### src/rtl/rpn_sequencer.sv
// Token-driven RPN expression sequencer: buffers tokens in a FIFO and expands
// each one into two-cycle stack micro-commands, collecting the final result.
//
// state  | meaning
// IDLE   | waiting for a buffered token
// FETCH  | pop token, run pre-checks, latch micro-sequence
// CMD    | drive current micro-command to the stack
// CHK    | sample stack response, advance or finish
// DONE   | present result for one cycle
// ERROR  | sticky fault, FIFO flushed, waits for rst
module rpn_sequencer #(
  parameter int N          = 4,
  parameter int MAX_SIZE   = 1024,
  parameter int FIFO_DEPTH = 8
) (
  input  logic         clk,
  input  logic         rst,
  input  logic         token_valid,
  input  logic [N+1:0] token_data,
  output logic         token_ready,
  output logic [2:0]   stk_opcode,
  output logic [N-1:0] stk_input_data,
  input  logic [N-1:0] stk_output_data,
  input  logic         stk_overflow,
  input  logic         stk_success,
  output logic [N-1:0] result,
  output logic         result_valid,
  output logic         result_overflow,
  output logic         error,
  output logic         busy
);

  localparam int AW = $clog2(FIFO_DEPTH);
  localparam int CW = AW + 1;
  localparam int DW = $clog2(MAX_SIZE + 1);

  localparam logic [1:0] K_PUSH = 2'b00;
  localparam logic [1:0] K_ADD  = 2'b01;
  localparam logic [1:0] K_MUL  = 2'b10;
  localparam logic [1:0] K_END  = 2'b11;

  localparam logic [2:0] OP_NOP  = 3'b000;
  localparam logic [2:0] OP_ADD  = 3'b100;
  localparam logic [2:0] OP_MUL  = 3'b101;
  localparam logic [2:0] OP_PUSH = 3'b110;
  localparam logic [2:0] OP_POP  = 3'b111;

  typedef enum logic [2:0] {
    S_IDLE,
    S_FETCH,
    S_CMD,
    S_CHK,
    S_DONE,
    S_ERROR
  } state_t;

  state_t r_state, w_next_state;

  logic [N+1:0]  r_mem [FIFO_DEPTH];
  logic [AW-1:0] r_wr_ptr, r_rd_ptr;
  logic [CW-1:0] r_count;

  logic [1:0]    r_kind;
  logic [N-1:0]  r_value;
  logic [N-1:0]  r_capt;
  logic [1:0]    r_step;
  logic [DW-1:0] r_depth;
  logic          r_sticky;
  logic [N-1:0]  r_result;

  logic          w_full, w_empty, w_push, w_pop, w_flush;
  logic [N+1:0]  w_head;
  logic [1:0]    w_head_kind;
  logic          w_head_alu, w_cur_alu;
  logic          w_precheck_fail;
  logic          w_last_step;
  logic [2:0]    w_step_op;
  logic [N-1:0]  w_step_data;
  logic [2:0]    w_opcode;
  logic [N-1:0]  w_data;

  assign w_full      = (r_count == CW'(FIFO_DEPTH));
  assign w_empty     = (r_count == '0);
  assign w_flush     = (r_state == S_ERROR);
  assign token_ready = !w_full && (r_state != S_ERROR);
  assign w_push      = token_valid && token_ready;

  assign w_head      = r_mem[r_rd_ptr];
  assign w_head_kind = w_head[N+1:N];
  assign w_head_alu  = (w_head_kind == K_ADD) || (w_head_kind == K_MUL);
  assign w_cur_alu   = (r_kind == K_ADD) || (r_kind == K_MUL);

  always_comb begin
    w_precheck_fail = 1'b0;
    case (w_head_kind)
      K_PUSH:  w_precheck_fail = (r_depth == DW'(MAX_SIZE));
      K_END:   w_precheck_fail = (r_depth != DW'(1));
      default: w_precheck_fail = (r_depth < DW'(2));
    endcase
  end

  // ALU tokens expand to: ALU, pop, pop, push of the captured ALU result.
  always_comb begin
    w_step_op   = OP_PUSH;
    w_step_data = '0;
    w_last_step = 1'b1;
    case (r_kind)
      K_PUSH: begin
        w_step_op   = OP_PUSH;
        w_step_data = r_value;
      end
      K_END: w_step_op = OP_POP;
      default: begin
        w_last_step = (r_step == 2'd3);
        case (r_step)
          2'd0:    w_step_op = (r_kind == K_ADD) ? OP_ADD : OP_MUL;
          2'd1,
          2'd2:    w_step_op = OP_POP;
          default: begin
            w_step_op   = OP_PUSH;
            w_step_data = r_capt;
          end
        endcase
      end
    endcase
  end

  always_comb begin
    w_next_state = r_state;
    w_pop        = 1'b0;
    w_opcode     = OP_NOP;
    w_data       = '0;
    case (r_state)
      S_IDLE:  if (!w_empty) w_next_state = S_FETCH;
      S_FETCH: begin
        if (w_precheck_fail) begin
          w_next_state = S_ERROR;
        end else begin
          w_pop        = 1'b1;
          w_next_state = S_CMD;
        end
      end
      S_CMD: begin
        w_opcode     = w_step_op;
        w_data       = w_step_data;
        w_next_state = S_CHK;
      end
      S_CHK: begin
        if (!stk_success)          w_next_state = S_ERROR;
        else if (!w_last_step)     w_next_state = S_CMD;
        else if (r_kind == K_END)  w_next_state = S_DONE;
        else if (!w_empty)         w_next_state = S_FETCH;
        else                       w_next_state = S_IDLE;
      end
      S_DONE:  w_next_state = S_IDLE;
      default: w_next_state = S_ERROR;
    endcase
  end

  always_ff @(posedge clk) begin
    if (w_push) r_mem[r_wr_ptr] <= token_data;
  end

  always_ff @(posedge clk) begin
    if (rst || w_flush) begin
      r_wr_ptr <= '0;
      r_rd_ptr <= '0;
      r_count  <= '0;
    end else begin
      if (w_push) r_wr_ptr <= r_wr_ptr + AW'(1);
      if (w_pop)  r_rd_ptr <= r_rd_ptr + AW'(1);
      case ({w_push, w_pop})
        2'b10:   r_count <= r_count + CW'(1);
        2'b01:   r_count <= r_count - CW'(1);
        default: r_count <= r_count;
      endcase
    end
  end

  always_ff @(posedge clk) begin
    if (rst) begin
      r_state  <= S_IDLE;
      r_kind   <= K_PUSH;
      r_value  <= '0;
      r_capt   <= '0;
      r_step   <= '0;
      r_depth  <= '0;
      r_sticky <= 1'b0;
      r_result <= '0;
    end else begin
      r_state <= w_next_state;
      case (r_state)
        S_FETCH: begin
          if (!w_precheck_fail) begin
            r_kind  <= w_head_kind;
            r_value <= w_head[N-1:0];
            r_step  <= '0;
            if (w_head_kind == K_PUSH) r_depth <= r_depth + DW'(1);
            else if (w_head_alu || w_head_kind == K_END) r_depth <= r_depth - DW'(1);
          end
        end
        S_CHK: begin
          r_step <= r_step + 2'd1;
          if (stk_success) begin
            if (w_cur_alu && r_step == 2'd0) begin
              r_capt   <= stk_output_data;
              r_sticky <= r_sticky | stk_overflow;
            end
            if (r_kind == K_END) r_result <= stk_output_data;
          end
        end
        S_DONE: begin
          r_depth  <= '0;
          r_sticky <= 1'b0;
        end
        default: ;
      endcase
    end
  end

  assign stk_opcode      = w_opcode;
  assign stk_input_data  = w_data;
  assign result          = r_result;
  assign result_valid    = (r_state == S_DONE);
  assign result_overflow = (r_state == S_DONE) && r_sticky;
  assign error           = (r_state == S_ERROR);
  assign busy            = (r_state != S_IDLE);

endmodule

### config.mk
export PLATFORM = asap7
export DESIGN_NAME = rpn_sequencer
export DESIGN_NICKNAME = d
export VERILOG_FILES = /design/src/rtl/rpn_sequencer.sv
export SDC_FILE = /design/constraint.sdc
export NUM_CORES = 1
export LEC_CHECK = 0
export CAP_MARGIN = 20
export CORE_MARGIN = 2.5
export CORE_UTILIZATION = 40
export CORNER = BC
export CTS_CLUSTER_SIZE = 28
export DETAILED_ROUTE_END_ITERATION = 8
export DONT_BUFFER_PORTS = 1
export HOLD_SLACK_MARGIN = 5.0
export PLACE_DENSITY = 0.53
export SLEW_MARGIN = 20
export SYNTH_ARGS = -nofsm -noshare
export SYNTH_HDL_FRONTEND = slang
export SYNTH_SLANG_ARGS = --single-unit
### constraint.sdc
# times in ps, capacitances in fF
create_clock -name clk -period 810 [get_ports clk]
set_input_delay 162 -clock clk [delete_from_list [all_inputs] [get_ports clk]]
set_output_delay 162 -clock clk [all_outputs]
set_load 2 [all_outputs]
[Word-level counts from Yosys, hierarchy flattened]
Memories as Yosys holds them, arrays and structs flattened. A register that Yosys moved wholly into a read port is not among the register bits.
Index checks and enable logic that the tools add are counted.
Storage, ports and cells
  register bits after elaboration: 41
  bits in writable memories: 48
  input port bits: 15
  output and inout bits: 16
  logic and storage cells: 107
  memories kept: 1
Cells by class
  add/sub/neg operators: 7
  $lt $le $gt $ge: 1
  equality and inequality tests: 25
  mux-type cells: 32
  bitwise logic cells: 2
  reduce and logical (&&, ||, !) cells: 28
Memories
  r_mem: depth 8, bits a word 6, read ports 1, clocked after memory_dff 1, write ports 1, RTL line 59  | logic [N+1:0] r_mem [FIFO_DEPTH];
Operator list (count)
  $mux 11: 3
  $mux 3: 8
  $pmux 11 s2: 1
  $pmux 4 s2: 2
  $pmux 3 s5: 1
  $eq 2x2->1 const B: 7
  $pmux 2 s2: 3
  $reduce_and 3->1: 4
  $add 11x1->11 const B: 1
  $eq 11x11->1 const B: 1
  $lt 11x2->1 const B: 1
  $ne 11x1->1 const B: 1
  $sub 11x1->11 const B: 1
  $mux 1: 9
  $eq 2x1->1 const B: 4
  $mux 4: 2
  $ne 2x2->1 const B: 4
  $reduce_bool 2->1: 4
  $add 3x1->3 const B: 2
  $eq 3x2->1 const B: 2
  $eq 3x3->1 const B: 2
  $logic_not 2->1: 3
  $ne 3x3->1 const B: 2
  $add 4x1->4 const B: 1
  other kinds (17): 26

[Longest topological paths before layout]
Gate-level depths: netlist of the first run.
  depth in word-level cells: 7
  mapped depth: 13
  mapped depth without buffers: 11

[Least setup slack after synthesis of the first run]
No wires, ideal clock.
  path type: input -> register
  from: in token_valid
  to: reg r_count[2]
  setup time: 15.1 ps
  arrival time: 295.0 ps
  data required time: 794.9 ps
  slack: 499.9 ps
  cell stages on the path: 8
  path buffers: 1
  cell sequence: NAND2x1 -> OA21x2 -> BUFx6f -> FAx1 -> NAND2x1 -> AO21x1 -> AND4x1 -> AO21x1
Between the ends
  longest elaborated chain between the ends: 3
  elaborated cells between the ends (all ways): 5
  classes of those cells: 2 x eq/ne; 1 x mux; 2 x reduce/logical
Ends and longest elaborated chain
  start: declaration: RTL line 18  | input logic token_valid,
  $logic_and 1x1->1 *: RTL line 86  | assign w_push = token_valid && token_ready;
  $eq 2x1->1 / $eq 2x2->1 (equally long branches): RTL line 172  | case ({w_push, w_pop})
  $pmux 4 s2 / $reduce_bool 2->1 (equally long branches)
  end signal: assignment: RTL line 173  | 2'b10: r_count <= r_count + CW'(1);
  end signal: assignment: RTL line 174  | 2'b01: r_count <= r_count - CW'(1);
  end signal: assignment: RTL line 175  | default: r_count <= r_count;
  end: declaration: RTL line 61  | logic [CW-1:0] r_count;
Every way passes the cells marked *; elsewhere a longest branch is shown, timed or not.
A chain may end at the register's enable or synchronous reset.

[Worst setup path in the final report of the first run]
  from: reg r_state[1]
  to: out stk_opcode[0]
Between the ends
  longest elaborated chain between the ends: 2
Ends and longest elaborated chain
  start: declaration: RTL line 57  | state_t r_state, w_next_state;
  start signal: assignment: RTL line 191  | r_state <= w_next_state;
  $eq 3x2->1: RTL line 133  | case (r_state)
  $mux 3: RTL line 133
  end: declaration: RTL line 21  | output logic [2:0] stk_opcode,
Every way passes these cells.

==> flow_summary.json, run 1 <==
{
  "n_antenna_cell": 0,
  "drt-initial-drc-count": 86,
  "drive_above_1_share_pct": 30.78,
  "drcViolationCount": 0,
  "powerDensity_nw_per_um2": 10480,
  "path_max_fanout": 9,
  "p_int_mw": 0.4886,
  "cts_tree": "done",
  "drt-total-wl_mm": 1.333,
  "htreeDepth": 3,
  "synth_area_leader_cell": "DFFHQNx1",
  "syn_to_final_growth_pct": 2.951,
  "ir_drop_mv": 2.022,
  "die_w_microns": 18.38,
  "place.detailed.hpwl_microns": 990.7,
  "finalNetCount": 560,
  "hold_class": "register to register",
  "syn_inst": 567,
  "m3WireLength_microns": 596,
  "gr-total-overflow": 0,
  "period_minus_slack_ps": 361.9,
  "die_y_microns": 18.38,
  "clockBufferDepth": 2,
  "dr_total_vias": 4524,
  "seq_power_share_pct": 39.7,
  "reg2reg_slack_ps": 462,
  "synthArstFlopShare_pct": 0,
  "cp_slowest_stage_delay_ps": 58,
  "combPwrFrac_pct": 45.3,
  "initial_core_util_pct": 41.45,
  "reg2reg_depth": 11,
  "whs_endpoint": "r_mem[3][4]",
  "cts_setup_buffers": 0,
  "slew-limit-headroom_pct": 68.54,
  "rows": 48,
  "grt_max_degree": 49,
  "cts_repair_resize_count": 0,
  "hold_viol": 0,
  "run_status": "finished clean",
  "drtPass1Iterations": 2,
  "syn-cell-area_sq_um": 71.65,
  "clock.fmax_mhz": 2763,
  "cp_data_required_time_ps": 648,
  "grt_pass1_vias": 4127,
  "worstSetupPathType": "register to primary output",
  "core_area_sq_um": 172.9,
  "clk_pin_slew_ps": 22,
  "wl_per_cell_microns": 2.067,
  "p_leak_nw": 47.58,
  "synth_area_leaders": "DFFHQNx1 (37%), NAND2x1 (12%), OA21x2 (8.3%)",
  "hold_path_startpoint": "r_mem[3][4]",
  "switching_power_mw": 0.2846,
  "n_fill_cell": 874,
  "crit_path_top_delay_cell": "DFFHQNx1",
  "ctsHoldBuffers": 0,
  "setup_tns_ps": 0,
  "syn_avg_cell_area_sq_um": 0.1264,
  "synth_top_area_share_pct": 37.44,
  "track_usage_pct": 4.797,
  "crit-reg2reg-capture": "r_count[2]",
  "cp-startpoint": "r_state[1]",
  "drtAntennaViolNets": 0,
  "post-route-util_pct": 42.67,
  "place.gp.congestion": 0.5353,
  "synth_nets": 583,
  "grt_setup_unrepaired": "false",
  "worstMarginPinSlew_ps": 100.7,
  "vias_per_cell": 7.014,
  "crit_path_end_kind": "primary output",
  "switching_share_pct": 36.80,
  "ys_ff_latch": 92,
  "dominantRegCellSynth": "DFFHQNx1",
  "dieArea_sq_um": 337.9,
  "placed_cells": 629,
  "cap_violations": 0,
  "p_clk_share_pct": 15.1,
  "setup_viol": 0,
  "seq_area_frac_synth_pct": 37.44,
  "cp_cell_sequence": "INVx1, AND3x1, OA211x2",
  "startpoint_type": "register",
  "grt_pass1_wl_mm": 2.116,
  "wl_m4_microns": 83,
  "final-instance-count-excl-fill": 645,
  "clkLatencyLatePin_ps": 51,
  "port_buffers": 0,
  "finalCritPeriodShare_pct": 44.68,
  "drt-m2-wl_microns": 624,
  "clock-root-buffer": "BUFx4",
  "crit_arrival_ps": 200,
  "pin_count": 31,
  "hold_depth": 2,
  "skew_ps": 4.068,
  "numCtsBuffers": 9,
  "clock-sinks": 92,
  "synth_cell_type_count": 38,
  "yosys_warnings": 1,
  "slew_violations": 0
}
[worst max-delay path: cells and delay by family, from the launching register on]
| kind | cells | cell delay [ps] |
|---|---|---|
| simple gates | 1 | 32 |
| compound gates | 1 | 43 |
| flops | 1 | 58 |
| buf+inv | 1 | 16 |
[synthesized netlist by cell type, types with 4 or more instances]
master / n
BUFx6f: 4
NAND3x1: 4
OR3x1: 30
DFFHQNx1: 92
OR2x2: 11
AND2x2: 24
OAI21x1: 6
AOI21x1: 10
XNOR2x2: 4
AND4x1: 6
XNOR2x1: 4
AO22x1: 8
AO21x1: 14
OAI22x1: 4
NAND2x1: 96
OA211x2: 42
BUFx2: 25
OR3x2: 4
BUFx3: 6
OR4x1: 5
NOR2x1: 7
OA21x2: 58
AND3x1: 20
INVx1: 58
[how the worst max path moves through the flow]
stage	slack [ps]	to
floorplan	500	r_count[2]
global placement	471	r_count[2]
detailed placement	465	r_count[2]
CTS	443	stk_opcode[0]
global route	434	stk_opcode[0]
finish	448	stk_opcode[0]
[layout by cell type (no fill, tap or decap), drive strengths merged, types with 6 or more instances in the layout]
master / netlist / final
AND2: 25 / 25
AND3: 20 / 20
AND4: 6 / 6
AO21: 16 / 16
AO22: 9 / 9
AOI21: 10 / 10
BUF: 35 / 12
DFFHQN: 92 / 92
INV: 58 / 62
NAND2: 96 / 96
NOR2: 7 / 7
OA21: 58 / 58
OA211: 42 / 42
OAI21: 6 / 6
OR2: 11 / 11
OR3: 34 / 34
XNOR2: 8 / 8
[layer usage]
metal  vias up  global-route usage (%)  part of all wire (%)
M7           -                       0                     0
M6           0                       0                     0
M5           0                   1.280                   2.1
M4          20                   1.739                   6.2
M3         161                   8.606                    45
M2        2483                   11.76                    47
M1        1860                       -                     -
[metrics by stage]
stage	total power, mW	cell area [sq um]	worst slack, ps	hold slack (ps)
2_1_floorplan	0.6457	71.65	499.9	43.48
3_3_place_gp	0.6636	71.60	471.5	45.08
3_5_place_dp	0.6638	71.60	465.3	44.81
4_1_cts	0.7757	73.76	443.1	45.42
5_1_grt	0.8000	73.76	433.8	46.68
6_report	0.7732	73.76	448.1	45.34
[layout make-up]
type	count	area, sq um	share of cell area [%]
clock buffer	11	1.473	1.996
clock inverter	5	0.6853	0.9290
inverter	58	2.537	3.439
multi-input combinational	382	39.35	53.35
sequential	92	26.83	36.37
tap	96	2.799	3.795
timing repair buffer	1	0.08748	0.1186
[power by group through the flow]
| stage | sequential [mW] | combinational, mW | clock, mW |
|---|---|---|---|
| CTS | 0.307 | 0.351 | 0.118 |
| floorplan | 0.301 | 0.345 | 0 |
| detailed placement | 0.314 | 0.349 | 0 |
| finish | 0.307 | 0.350 | 0.116 |
| global placement | 0.315 | 0.349 | 0 |
| global route | 0.311 | 0.367 | 0.122 |
[kinds of logic after synthesis]
family | count (synthesis) | share of synthesized area, %
compound gates | 154 | 24.22
xor+xnor | 13 | 3.053
buf+inv | 93 | 7.631
fa+ha+maj | 2 | 0.4681
simple gates | 213 | 27.19
flops | 92 | 37.44
[sequential cells by signal, summed over array words and instances (netlist names), named ones only]
name	cells
r_step	2
r_value	4
r_state	3
r_wr_ptr	3
r_rd_ptr	3
r_capt	4
r_depth	11
result	4
r_count	4
r_mem	48
r_kind	2
r_sticky	1
No activity file was read; power rests on OpenSTA's default activity.
==> run 2: changes to the inputs <==
- clock period: 810 -> 340 ps (I/O delays scaled with it)
==> run 2 against run 1 <==
  * First-iteration DRC count down 3.5%
  * Total power up 140%
  * Core utilization up 0.51 points
  * Cell count up 0.78%
  * Routed wire length up 0.45%
  * Highest routed layer unchanged
  * Sequential share of layout area down 0.43 points
  * Die area unchanged
  * Non-clock buffer count up 5
  * Critical path type is now register to register
  * Flip-flop and latch count unchanged
==> flow_summary.json, run 2 (same netlist as run 1, synthesis figures left out) <==
{
  "run_status": "finished clean",
  "hold_viol": 0,
  "syn_to_final_growth_pct": 4.192,
  "track_usage_pct": 4.808,
  "crit-reg2reg-capture": "r_rd_ptr[0]",
  "drive_above_1_share_pct": 31.41,
  "slew_violations": 0,
  "dr_total_vias": 4582,
  "slew-limit-headroom_pct": 72.87,
  "reg2reg_slack_ps": 37,
  "grt_max_degree": 33,
  "rows": 48,
  "dieArea_sq_um": 337.9,
  "grt_pass1_vias": 4171,
  "grt_pass1_wl_mm": 2.134,
  "endpoint": "r_rd_ptr[0]",
  "die_w_microns": 18.38,
  "drcViolationCount": 0,
  "cp_slowest_stage_delay_ps": 47,
  "multi_input_area_sq_um": 39.35,
  "final_common_cell": "NAND2x1",
  "setup_tns_ps": 0,
  "clockBufferDepth": 2,
  "startpoint_type": "register",
  "clk_pin_slew_ps": 21,
  "cp_data_required_time_ps": 382,
  "reg2reg_depth": 9,
  "worstMarginPinSlew_ps": 86.82,
  "clock-root-buffer": "BUFx4",
  "n_fill_cell": 900,
  "crit_top_cell": "AOI22x1",
  "path_max_fanout": 12,
  "skew_ps": 3.782,
  "clock.fmax_mhz": 3302,
  "drt-m2-wl_microns": 636,
  "ctsHoldBuffers": 0,
  "place.gp.congestion": 0.5328,
  "finalNetCount": 565,
  "largest_register_ffs": 48,
  "initial_core_util_pct": 41.45,
  "regMostFlops": "r_mem",
  "p_leak_nw": 48.72,
  "post-route-util_pct": 43.18,
  "vias_per_cell": 7.049,
  "cts_tree": "done",
  "final_cell_mix": "NAND2x1 (96), DFFHQNx1 (92), INVx1 (58), OA21x2 (58), OA211x2 (42)",
  "cap_violations": 0,
  "cts_setup_buffers": 0,
  "core_area_sq_um": 172.9,
  "setup_viol": 0,
  "die_y_microns": 18.38,
  "n_antenna_cell": 0,
  "m3WireLength_microns": 596,
  "hold_class": "input port to register",
  "gr-total-overflow": 0,
  "pin_count": 31,
  "drtAntennaViolNets": 0,
  "finalCritPeriodShare_pct": 89.07,
  "grt_setup_unrepaired": "false",
  "crit_arrival_ps": 344,
  "design_area_sq_um": 74.65,
  "ir_drop_mv": 5.248,
  "place.detailed.hpwl_microns": 976.1,
  "period_minus_slack_ps": 302.8,
  "placed_area_sq_um": 72.04,
  "report.power.total_mw": 1.888,
  "port_buffers": 0,
  "worstSetupPathType": "register to register",
  "drtPass1Iterations": 3,
  "hold_depth": 1,
  "cp_cell_sequence": "INVx1, OA211x2, OR3x2, AOI22x1, BUFx3, AOI22x1, NAND2x1, XNOR2x2, AND2x2",
  "wl_per_cell_microns": 2.060,
  "top_layer": "M5",
  "numCtsBuffers": 9,
  "reg_top3": "r_mem (48), r_depth (11)",
  "regArea_sq_um": 26.83,
  "drt-total-wl_mm": 1.339,
  "clkLatencyLatePin_ps": 50,
  "crit_path_end_kind": "register",
  "wl_m4_microns": 83,
  "htreeDepth": 3,
  "clock-sinks": 92,
  "drt-initial-drc-count": 83,
  "powerDensity_nw_per_um2": 25290,
  "cts_repair_resize_count": 0,
  "crit_path_top_delay_cell": "NAND2x1"
}
==> run 2: cell count changes in the layout (fill, tap and decap cells not counted), sizes merged <==
cell,previous run,this run
BUF,12,20
INV,62,59
==> run 2: worst min-delay path by stage <==
stage / from / endpoint / slack [ps]
final: rst / r_step[0] / 14
after global routing: rst / r_step[0] / 10
after detailed placement: r_mem[7][4] / r_mem[7][4] / 45
after floorplan: r_count[1] / r_count[1] / 43
after global placement: r_mem[7][0] / r_mem[7][0] / 45
after CTS: rst / r_step[0] / 11
==> run 2: layout make-up <==
class	count	area share [%]
well taps	96	3.750
multi-input cells	382	52.71
flip-flops and latches	92	35.94
clock inverters	2	0.5273
clock buffers	14	2.969
repair buffers	6	0.7031
inverters	58	3.398
==> run 2: worst max-delay path: cells and delay by family (launching register included) <==
family	cells	cell delay, ps
buffers and inverters	2	46
AND/OR/NAND/NOR	3	94
XOR/XNOR	1	32
flip-flops	1	41
AO/OA/AOI/OAI	3	80
==> run 2: metal layers <==
metal  up-vias  track usage (%)
M1        1872                -
M2        2551            11.82
M6           0                0
M4          25            1.990
M3         134            8.632
M7           -                0
M5           0           0.9864
==> run 2: through the flow <==
| stage | setup WS (ps) | cells | hold slack, ps |
|---|---|---|---|
| 2_1_floorplan | 34.90 | 567 | 43.48 |
| 3_3_place_gp | 41.23 | 634 | 44.98 |
| 3_5_place_dp | 35.92 | 634 | 44.83 |
| 4_1_cts | 36.74 | 650 | 11.32 |
| 5_1_grt | 23.36 | 650 | 10.18 |
| 6_report | 37.15 | 650 | 14.38 |
==> run 2: power breakdown <==
group,internal [mW],switching [mW],total [mW]
clock,0.176,0.147,0.323
sequential,0.612,0.116,0.728
combinational,0.435,0.402,0.837
total,1.22,0.665,1.89
